### config.mk
export PLATFORM = asap7
export DESIGN_NAME = tpu_layer_sequencer
export DESIGN_NICKNAME = d
export VERILOG_FILES = /design/src/rtl/tpu_layer_sequencer.sv
export SDC_FILE = /design/constraint.sdc
export NUM_CORES = 1
export LEC_CHECK = 0
export ABC_AREA = 1
export BUFFER_PORTS_ARGS = -buffer_cell BUFx4_ASAP7_75t_R
export CAP_MARGIN = 25
export CORE_MARGIN = 1
export CORE_UTILIZATION = 55
export CORNER = WC
export CTS_BUF_LIST = BUFx4_ASAP7_75t_R BUFx8_ASAP7_75t_R
export CTS_CLUSTER_DIAMETER = 25
export DETAILED_ROUTE_END_ITERATION = 16
export GPL_TIMING_DRIVEN = 0
export PLACE_DENSITY = 0.82
export SLEW_MARGIN = 20
export SYNTH_ARGS = -nofsm -noshare
export SYNTH_HDL_FRONTEND = slang
export SYNTH_SLANG_ARGS = --single-unit
### constraint.sdc
# times in ps, capacitances in fF
create_clock -name clk -period 565 [get_ports clk]
set_input_delay 56.5 -clock clk [delete_from_list [all_inputs] [get_ports clk]]
set_output_delay 56.5 -clock clk [all_outputs]
set_load 5 [all_outputs]
### src/rtl/tpu_layer_sequencer.sv
// -----------------------------------------------------------------------------
// tpu_layer_sequencer
//
// Control sequencer for an N-layer fully-connected inference pipeline. It runs
// the layer engines one at a time. Each layer gets a one-cycle reset pulse and
// then an enable. The sequencer waits for that layer's done and then chains to
// the next layer. After the last layer it latches the argmax class index and
// raises done. layer_sel steers the shared weight ROM / MultAdder muxes.
//
// Optional build macro: SEQ_TIMEOUT_EN
//   Defined   : adds a TO_W-bit per-layer watchdog. If a layer stays in RUN
//               for TIMEOUT_CYCLES cycles without done, the run aborts.
//               timeout, done and num_out = all ones are reported.
//   Undefined : no watchdog is built, timeout is tied low, and RUN waits
//               indefinitely.
//
// Ports:
//   clk             in   system clock, rising edge
//   iRst_n          in   asynchronous active-low reset
//   ena             in   clock enable; low freezes all state and outputs
//   start           in   start request, sampled in IDLE/DONE only
//   layer_done      in   [NUM_LAYERS] per-layer done (only active bit observed)
//   layer_overflow  in   [NUM_LAYERS] per-layer overflow, sampled with done
//   class_idx       in   [IDX_W] argmax of the final layer output
//   layer_ena       out  [NUM_LAYERS] one-hot enable of the active layer
//   layer_rstn      out  [NUM_LAYERS] active-low per-layer reset pulse
//   layer_sel       out  [SEL_W] index of the active layer
//   num_out         out  [IDX_W] latched classification result
//   overflow        out  sticky OR of completed-layer overflows of this run
//   busy            out  run in progress
//   done            out  result valid until the next accepted start
//   timeout         out  watchdog abort flag
// -----------------------------------------------------------------------------
module tpu_layer_sequencer #(
  parameter int NUM_LAYERS     = 2,
  parameter int SEL_W          = 4,
  parameter int IDX_W          = 4,
  parameter int TIMEOUT_CYCLES = 65535,
  parameter int TO_W           = 16
) (
  input  logic                  clk,
  input  logic                  iRst_n,
  input  logic                  ena,
  input  logic                  start,
  input  logic [NUM_LAYERS-1:0] layer_done,
  input  logic [NUM_LAYERS-1:0] layer_overflow,
  input  logic [IDX_W-1:0]      class_idx,
  output logic [NUM_LAYERS-1:0] layer_ena,
  output logic [NUM_LAYERS-1:0] layer_rstn,
  output logic [SEL_W-1:0]      layer_sel,
  output logic [IDX_W-1:0]      num_out,
  output logic                  overflow,
  output logic                  busy,
  output logic                  done,
  output logic                  timeout
);

  localparam logic [1:0] S_IDLE = 2'd0;
  localparam logic [1:0] S_LRST = 2'd1;
  localparam logic [1:0] S_RUN  = 2'd2;
  localparam logic [1:0] S_DONE = 2'd3;

  localparam logic [SEL_W-1:0] LAST_SEL = SEL_W'(NUM_LAYERS - 1);

  // Reject parameter sets that cannot be addressed or counted.
  if ((NUM_LAYERS < 1) || (NUM_LAYERS > 16) || (((NUM_LAYERS - 1) >> SEL_W) != 0)) begin : g_bad_layers
    $error("tpu_layer_sequencer: NUM_LAYERS out of range or SEL_W too narrow");
  end
  if ((TO_W < 1) || (TIMEOUT_CYCLES < 1) || ((TIMEOUT_CYCLES >> TO_W) != 0)) begin : g_bad_timeout
    $error("tpu_layer_sequencer: TIMEOUT_CYCLES does not fit TO_W");
  end

  // One-hot decode of a layer index.
  function automatic logic [NUM_LAYERS-1:0] sel_onehot(input logic [SEL_W-1:0] sel);
    logic [NUM_LAYERS-1:0] v;
    v = {NUM_LAYERS{1'b0}};
    for (int i = 0; i < NUM_LAYERS; i++) begin
      v[i] = (sel == SEL_W'(i));
    end
    return v;
  endfunction

  logic [1:0]            state_r, state_s;
  logic [SEL_W-1:0]      sel_r, sel_s, nxt_sel_s;
  logic [NUM_LAYERS-1:0] ena_r, ena_s;
  logic [NUM_LAYERS-1:0] rstn_r, rstn_s;
  logic [NUM_LAYERS-1:0] cur_oh_s;
  logic [IDX_W-1:0]      num_r, num_s;
  logic                  ovf_r, ovf_s;
  logic                  busy_r, busy_s;
  logic                  done_r, done_s;
  logic                  act_done_s, act_ovf_s;

`ifdef SEQ_TIMEOUT_EN
  localparam logic [TO_W-1:0] WD_LAST = TO_W'(TIMEOUT_CYCLES - 1);
  logic [TO_W-1:0] wd_r, wd_s;
  logic            to_r, to_s;
`endif

  // Only the active layer's done/overflow bits are ever looked at.
  assign cur_oh_s   = sel_onehot(sel_r);
  assign act_done_s = |(layer_done & cur_oh_s);
  assign act_ovf_s  = |(layer_overflow & cur_oh_s);
  assign nxt_sel_s  = sel_r + SEL_W'(1);

  // Next-state and next-output computation for the layer sequencing FSM.
  always_comb begin
    state_s = state_r;
    sel_s   = sel_r;
    ena_s   = ena_r;
    rstn_s  = {NUM_LAYERS{1'b1}};
    num_s   = num_r;
    ovf_s   = ovf_r;
    busy_s  = busy_r;
    done_s  = done_r;
`ifdef SEQ_TIMEOUT_EN
    wd_s    = wd_r;
    to_s    = to_r;
`endif
    case (state_r)
      S_IDLE, S_DONE: begin
        if (start) begin
          // num_out deliberately keeps the previous result until completion.
          state_s = S_LRST;
          sel_s   = {SEL_W{1'b0}};
          ena_s   = sel_onehot({SEL_W{1'b0}});
          rstn_s  = ~sel_onehot({SEL_W{1'b0}});
          busy_s  = 1'b1;
          done_s  = 1'b0;
          ovf_s   = 1'b0;
`ifdef SEQ_TIMEOUT_EN
          to_s    = 1'b0;
`endif
        end else begin
          ena_s   = {NUM_LAYERS{1'b0}};
        end
      end
      S_LRST: begin
        // The reset pulse is in flight this cycle; layer_done is not trusted yet.
        state_s = S_RUN;
`ifdef SEQ_TIMEOUT_EN
        wd_s    = {TO_W{1'b0}};
`endif
      end
      S_RUN: begin
        if (act_done_s) begin
          ovf_s = ovf_r | act_ovf_s;
          if (sel_r == LAST_SEL) begin
            num_s   = class_idx;
            ena_s   = {NUM_LAYERS{1'b0}};
            busy_s  = 1'b0;
            done_s  = 1'b1;
            state_s = S_DONE;
          end else begin
            // Old enable drops on the same edge the new one rises.
            sel_s   = nxt_sel_s;
            ena_s   = sel_onehot(nxt_sel_s);
            rstn_s  = ~sel_onehot(nxt_sel_s);
            state_s = S_LRST;
          end
        end else begin
`ifdef SEQ_TIMEOUT_EN
          if (wd_r == WD_LAST) begin
            // Abort: all-ones result marks the output as invalid.
            ena_s   = {NUM_LAYERS{1'b0}};
            to_s    = 1'b1;
            done_s  = 1'b1;
            busy_s  = 1'b0;
            num_s   = {IDX_W{1'b1}};
            state_s = S_DONE;
          end else begin
            wd_s    = wd_r + TO_W'(1);
          end
`else
          state_s = S_RUN;
`endif
        end
      end
      default: begin
        state_s = S_IDLE;
        ena_s   = {NUM_LAYERS{1'b0}};
        busy_s  = 1'b0;
      end
    endcase
  end

  // State and output registers; ena low holds everything.
  always_ff @(posedge clk or negedge iRst_n) begin
    if (!iRst_n) begin
      state_r <= S_IDLE;
      sel_r   <= {SEL_W{1'b0}};
      ena_r   <= {NUM_LAYERS{1'b0}};
      rstn_r  <= {NUM_LAYERS{1'b1}};
      num_r   <= {IDX_W{1'b0}};
      ovf_r   <= 1'b0;
      busy_r  <= 1'b0;
      done_r  <= 1'b0;
    end else if (ena) begin
      state_r <= state_s;
      sel_r   <= sel_s;
      ena_r   <= ena_s;
      rstn_r  <= rstn_s;
      num_r   <= num_s;
      ovf_r   <= ovf_s;
      busy_r  <= busy_s;
      done_r  <= done_s;
    end
  end

`ifdef SEQ_TIMEOUT_EN
  // Watchdog counter and abort flag registers.
  always_ff @(posedge clk or negedge iRst_n) begin
    if (!iRst_n) begin
      wd_r <= {TO_W{1'b0}};
      to_r <= 1'b0;
    end else if (ena) begin
      wd_r <= wd_s;
      to_r <= to_s;
    end
  end
  assign timeout = to_r;
`else
  assign timeout = 1'b0;
`endif

  assign layer_ena  = ena_r;
  assign layer_rstn = rstn_r;
  assign layer_sel  = sel_r;
  assign num_out    = num_r;
  assign overflow   = ovf_r;
  assign busy       = busy_r;
  assign done       = done_r;

endmodule

Word-level counts from Yosys, hierarchy flattened

Cells that the tools add are included.

Bits in registers: 17
Input bits: 12
Output and inout bits: 16

Add/subtract/negate cells: 1
Eq/ne operators: 9
Muxes and demuxes: 26
Bitwise gates (word level): 4
Reduce and logical (&&, ||, !) cells: 13

Operators by type and width:

| cell                                                                   | count |
|---|---|
| 2-bit two-way mux                                                      | 7 |
| 4-bit two-way mux                                                      | 3 |
| 5-bit AND reduction                                                    | 2 |
| 1-bit two-way mux                                                      | 9 |
| 4-bit by 1-bit equality test with 1-bit output (second input constant) | 2 |
| 4-bit zero test                                                        | 2 |
| 2-bit inequality test (second input constant)                          | 4 |
| 2-bit one-hot mux with 2 select lines                                  | 2 |
| 4-bit one-hot mux with 2 select lines                                  | 1 |
| 4-bit AND reduction                                                    | 2 |
| 1-bit one-hot mux with 2 select lines                                  | 3 |
| 2-bit one-hot mux with 3 select lines                                  | 1 |
| 2-bit OR reduction                                                     | 3 |
| 4-bit by 1-bit adder with 4-bit output (second input constant)         | 1 |
| 2-bit AND                                                              | 2 |
| 2-bit equality test (second input constant)                            | 2 |
| 3-bit AND reduction                                                    | 1 |
| 2-bit by 1-bit equality test with 1-bit output (second input constant) | 1 |
| 2-bit zero test                                                        | 1 |
| 2-bit NOT                                                              | 1 |
| 2-bit AND reduction                                                    | 1 |
| 2-bit nonzero test                                                     | 1 |
| 1-bit bitwise OR                                                       | 1 |

Longest topological paths before layout

Gate-level depths: netlist (run 1).

Depth after elaboration: 6
Mapped depth: 7

Worst setup path after synthesis (run 1)

No wires, ideal clock.

Path kind: flip-flop to flip-flop
From: register sel_r[1], in the netlist layer_sel[1]
To: register num_r[0], in the netlist num_out[0]
Setup time: 36.0 ps
Data arrival time: 333.8 ps
Data required time: 529.0 ps
Setup slack: 195.2 ps
Stages on the path, launching flop included: 7
Path buffers: 0
Period minus slack after synthesis: 369.8 ps
Cell sequence: DFFASRHQNx1 -> NAND2x1 -> NOR3x1 -> INVx1 -> NAND2x2 -> AO21x1 -> NAND2x2

Longest elaborated chain between the ends: 4
Elaborated cells on any way between the ends: 5
Classes of those cells: eq/ne (1); bitwise (1); reduce/logical (3)

RTL lines:

| what                                                                              | RTL line | source |
|---|---|---|
| start, declared                                                                   | 84       | `logic [SEL_W-1:0] sel_r, sel_s, nxt_sel_s;` |
| start signal, assigned                                                            | 191      | `sel_r <= {SEL_W{1'b0}};` |
| start signal, assigned                                                            | 200      | `sel_r <= sel_s;` |
| 4-bit by 1-bit equality test with 1-bit output or 4-bit zero test (tied branches) | 78, 148  |  |
| 2-bit AND                                                                         | 102      | `assign act_done_s = \|(layer_done & cur_oh_s);` |
| 2-bit OR reduction                                                                | 102      |  |
| 4-bit AND reduction (no source line) *                                            | --       |  |
| end signal, assigned                                                              | 194      | `num_r <= {IDX_W{1'b0}};` |
| end signal, assigned                                                              | 203      | `num_r <= num_s;` |
| end, declared                                                                     | 88       | `logic [IDX_W-1:0] num_r, num_s;` |

Every way passes the cells marked *; elsewhere a longest branch is shown, timed or not.
A chain may end at the register's enable or synchronous reset.

Worst setup path in the final report (run 1)

From: register sel_r[1], in the netlist layer_sel[1]
To: register num_r[2], in the netlist num_out[2]

Same word-level chain as after synthesis.

==> results of run 1 <==
==> cell families after synthesis <==
logic type      count (synthesis)  share of synthesized area
simple gates                   41                      0.320
buf+inv                        27                     0.0934
compound gates                 22                      0.155
flops                          17                      0.426
other cells                     2                    0.00578
==> per-layer routing <==
layer / track usage / part of all wire / vias to the layer above
M7: 0 / 0 / -
M6: 0 / 0 / 0
M5: 0.0440 / 0.079 / 0
M4: 0.0236 / 0.092 / 22
M3: 0.125 / 0.49 / 52
M2: 0.119 / 0.33 / 528
M1: - / - / 407
==> worst reg2reg max path, stage delays in order (launching register included) <==
cell and delay (ps):
DFFASRHQNx1 128, NAND2x1 63, NOR3x1 38, INVx1 30, NAND2x2 37, AO21x1 51
NAND2x2 18
==> worst paths after layout <==
check / from / endpoint / cells past startpoint
max: layer_sel[1] / num_out[2] / 6
min: iRst_n / layer_sel[0] / 2
max reg2reg: layer_sel[1] / num_out[2] / 6
min reg2reg: layer_ena[0] / layer_ena[0] / 1
max in group asynchronous: iRst_n / layer_rstn[0] / 2
min in group clk: class_idx[2] / num_out[2] / 3
==> placed cells by master (no fill, tap or decap), drive strengths merged <==
| cell type | count |
|---|---|
| BUF | 33 |
| INV | 25 |
| DFFASRHQN | 17 |
| TIEHI | 17 |
| NAND2 | 16 |
| NOR2 | 10 |
| OAI21 | 7 |
| AO21 | 6 |
| AOI21 | 6 |
| NAND3 | 5 |
| AND2 | 4 |
| NOR3 | 3 |
| OA21 | 3 |
| AND3 | 2 |
| AND4 | 1 |
| TIELO | 1 |
==> power breakdown <==
group	leakage [nW]	switching (mW)	internal (mW)	total, mW
logic	187	0.00241	0.00160	0.00419
registers	46.1	0.00000000000000000192	0.0213	0.0213
clock network	6.60	0.00841	0.00993	0.0183
==> stage by stage <==
stage,worst slack (ps),instances,util,area [µm²]
after floorplan,195,125,-,15.8
after global placement,178,189,0.737,19.6
after detailed placement,174,189,0.737,19.6
after CTS,176,194,0.755,20.1
after global routing,165,194,0.755,20.1
final,176,194,0.755,20.1
==> Yosys cell counts <==
master        n
NOR3x1        3
AOI21x1       6
OAI21x1       7
NOR2x1        8
BUFx2         1
AO21x1        6
TIEHIx1       1
DFFASRHQNx1  17
AND2x2        4
NAND2x2       9
INVx4         1
OA21x2        3
NAND3x1       5
NOR2x2        2
TIELOx1       1
INVx1        20
AND3x1        2
INVx2         4
NAND2x1       7
BUFx6f        1
AND4x2        1
==> cell type report <==
class	instances	area (µm²)	share of cell area
Sequential cell	17	6.44	0.321
Tap cell	38	1.11	0.0552
Inverter	25	1.20	0.0595
Buffer	2	0.219	0.0109
Timing Repair Buffer	27	2.73	0.136
Tie cell	18	0.787	0.0392
Clock buffer	4	0.408	0.0203
Multi-Input combinational cell	63	7.19	0.358
==> sequential cells by signal (all words and copies together) (netlist names) <==
register and flops:
layer_sel 4, num_out 4, layer_ena 2, layer_rstn 2
state_r 2, busy 1, done 1, overflow 1
==> timing repair <==
item | 4_1_cts | 5_1_grt
hold buffers | 1 | 0
endpoints found under the hold margin | 17 | 0
endpoints found under the setup margin | 0 | 0
==> results.cfg, run 1 <==
[outcome]
status = complete, no violations

[yosys]
yosysTopAreaCell = DFFASRHQNx1
yosys_warnings = 1
syn_area_um2 = 15.1
yosys-top-cells-area = DFFASRHQNx1 43%, NAND2x2 8.7%, INVx1 5.8%
synth_seq_cells = 17
synth_cell_types = 21
ys_seq_area_frac = 0.426
avgSynthCellArea_um2 = 0.139
synth_top_area_share = 0.426
synthCells = 109

[floorplan]
coreArea_um2 = 26.6
rows = 19
initial_core_util = 0.569
die_area_um2 = 52.5
io_pins = 28
die_y_um = 7.25
die_w_um = 7.25

[timing]
finClkSkew_ps = 3.45
maxSlewViolCount = 0
tns_ps = 0
timing.hold.ws_ps = 12.5
hold_viol_final = 0
fmax_ghz = 2.57
setup_viol = 0
tightest_slew_ps = 96.6
period_share = 0.688
fin_crit_ps = 389
rsz0062_at_grt = false
maxSlewHeadroom = 0.698

[worst_setup_path]
worstPathMaxFanout = 9
critPathCaptureType = flop
crit_buf_inv = 1
crit_path_cell_trace = NAND2x1 -> NOR3x1 -> INVx1 -> NAND2x2 -> AO21x1 -> NAND2x2
max_stage_delay_ps = 128
critPathSlowestCell = DFFASRHQNx1
arrival_ps = 437
cp.required_ps = 613
startpoint_type = flop
reg2reg_slack_ps = 176
worst_path_most_repeated_cell = NAND2x2
criticalPathCategory = flop to flop
crit_family = simple AND/OR/NAND/NOR gates

[drt]
drt-pass1-iter-count = 2
m2Wirelength_um = 79
viasPerCell = 5.20
wl_um = 239
m3_length_um = 117
wl_per_cell_um = 1.23
initialDrtViolationCount = 2
wl_m4_um = 22
vias = 1009
ant_nets = 0
drc = 0

[grt]
grt_pass1_wl_um = 408
grt_usage = 0.0631
grt_pass1_vias = 1030
overflow = 0
grt_start_max_net_pins = 18

[run]
maxCapViolCount = 0

[cts]
cts_tree = built
postCtsSetupBuffers = 0
clkTransAtPathRegs_ps = 30
htree_levels = 1
cts_buffer_depth = 2
postCtsResizedCells = 0
cts_made_buffers = 3
cts_root_buffer = BUFx4
cts_sinks = 17
clock_latency_ps = 72

[cells_and_area]
n_fill_cell = 155
antenna_cells = 0
drive_gt1_frac = 0.365
nNetsFinal = 169
area_growth_pct = 32.7

[placement]
dp_hpwl_um = 196
port_buffers = 26
gp_congestion = 0.482

[power_and_ir_drop]
p_leak_nw = 240
p_per_area_nw_per_um2 = 2180
power_mw = 0.0439
vdd_drop_max_mv = 1.80

[min_path]
hold_class = primary input to async pin
Note: power is estimated with default switching activity, not from simulation.
==> run 2, diff against run 1 <==
- clock period: 565 -> 390 ps (I/O delays scaled with it)
==> run 2 against run 1 <==
Against the previous run: power is 45% higher; design area grew 2.2%; global-route usage about the same; critical endpoint unchanged; count of clock-buffer cells in the layout is the same; routed wire length increased by 5.0%; via count grew 1.9%; worst hold slack better by 4.8 ps; largest power group unchanged; setup slack got worse by 160 ps; flip-flop and latch count is the same.
==> results.cfg, run 2 (synthesis results as in run 1) <==
[outcome]
status = complete, no violations

[cells_and_area]
seqCellArea_um2 = 6.44
drive_gt1_frac = 0.389
final_util = 0.771
final_area_um2 = 20.5
final_common_cell = BUFx4
nNetsFinal = 175
instances_no_fill = 200
n_fill_cell = 150
multi_input_area_um2 = 7.19
final_cell_mix = 30 x BUFx4, 20 x INVx1, 17 x DFFASRHQNx1, 17 x TIEHIx1, 9 x NAND2x2
area_growth_pct = 35.5
antenna_cells = 0

[grt]
overflow = 0
grt_pass1_wl_um = 410
busiest_layer = M3
grt_usage = 0.0635
grt_start_max_net_pins = 18
m2_usage = 0.118
use_m4 = 0.0236
global_route.usage.m3 = 0.128
grt_pass1_vias = 1034

[cts]
cts_sinks = 17
cts_buffer_depth = 2
htree_levels = 1
cts_tree = built
cts_made_buffers = 3
cts_root_buffer = BUFx4
clkTransAtPathRegs_ps = 30
clock_latency_ps = 73

[drt]
vias = 1028
wl_per_cell_um = 1.26
drc = 0
drt-pass1-iter-count = 3
initialDrtViolationCount = 9
viasPerCell = 5.14
ant_nets = 0
wl_um = 251

[floorplan]
initial_core_util = 0.569
coreArea_um2 = 26.6
die_y_um = 7.25
die_area_um2 = 52.5
io_pins = 28
die_w_um = 7.25
rows = 19

[timing]
period_share = 0.959
hold_viol_final = 0
fmax_ghz = 2.67
fin_crit_ps = 374
maxSlewViolCount = 0
tightest_slew_ps = 120
rsz0062_at_grt = false
setup_viol = 0
finClkSkew_ps = 4.14
maxSlewHeadroom = 0.626

[placement]
port_buffers = 26
gp_congestion = 0.482
dp_hpwl_um = 196
place_area_um2 = 19.6
dp_cells = 189

[worst_setup_path]
cp.required_ps = 439
criticalPathCategory = flop to flop
worstPathMaxFanout = 9
worst_path_most_repeated_cell = NAND2x2
crit_buf_inv = 1
max_stage_delay_ps = 120
critPathSlowestCell = DFFASRHQNx1
critPathCaptureType = flop
crit_family = simple AND/OR/NAND/NOR gates
arrival_ps = 423
startpoint_type = flop
crit_path_cell_trace = NAND2x1 -> NOR3x1 -> INVx1 -> NAND2x2 -> AO21x1 -> NAND2x2

[power_and_ir_drop]
p_leak_nw = 250
vdd_drop_max_mv = 2.42
p_per_area_nw_per_um2 = 3110

[min_path]
hold_class = primary input to flop

[run]
maxCapViolCount = 0
==> run 2: cell count changes in the layout (fill, tap and decap cells not counted) <==
cell   change
BUFx2      +6
==> run 2: area by class of cell <==
class | count | area share
buffer | 2 | 0.0107
clock buffer | 4 | 0.0199
inverter | 25 | 0.0583
multi-input combinational | 63 | 0.350
sequential | 17 | 0.314
tap | 38 | 0.0540
tie | 18 | 0.0384
timing repair buffer | 33 | 0.154
==> run 2: final timing paths <==
kind	end	start	depth (start not counted)	slack, ps
min reg2reg	layer_ena[0]	layer_ena[0]	1	82
max	num_out[2]	layer_sel[1]	6	16
min	num_out[2]	class_idx[2]	3	17
min in group asynchronous	num_out[0]	iRst_n	3	32
max in group asynchronous	layer_rstn[0]	iRst_n	3	292
max reg2reg	num_out[2]	layer_sel[1]	6	16
==> run 2: routing by layer <==
| layer | wire, µm | part of all wire | vias to the layer above |
|---|---|---|---|
| M1 | - | - | 419 |
| M2 | 82 | 0.33 | 541 |
| M3 | 127 | 0.51 | 47 |
| M4 | 21 | 0.084 | 21 |
| M5 | 19 | 0.076 | 0 |
| M6 | 0 | 0 | 0 |
| M7 | 0 | 0 | - |
==> run 2: per-stage QoR <==
step	hold slack [ps]	power (mW)	TNS, ps	worst slack [ps]
final	17.2	0.0638	0	16.0
after global routing	16.0	0.0658	0	4.24
after CTS	16.7	0.0644	0	0.888
after detailed placement	55.0	0.0376	-0.877	-0.877
after global placement	54.3	0.0375	0	3.37
after floorplan	-3.84	0.0337	0	20.2
==> run 2: worst register-to-register path, delay by kind of cell, from the launching register on <==
kind | cells | stage delay (ps)
AO/OA/AOI/OAI | 1 | 50
buffers and inverters | 1 | 29
flip-flops | 1 | 120
AND/OR/NAND/NOR | 4 | 152
==> run 2: timing repair <==
action,4_1_cts,5_1_grt
endpoints found under the hold margin,17,0
setup buffers,0,5
hold buffers,2,0
gates resized for setup,0,0
setup endpoints to repair,0,5
==> run 2: power breakdown <==
| part | total, mW | internal, mW | switching [mW] |
|---|---|---|---|
| Clock | 0.0268 | 0.0144 | 0.0124 |
| Sequential | 0.0309 | 0.0308 | 0.00000000000000000280 |
| Combinational | 0.00616 | 0.00241 | 0.00356 |
| Total | 0.0638 | 0.0476 | 0.0159 |
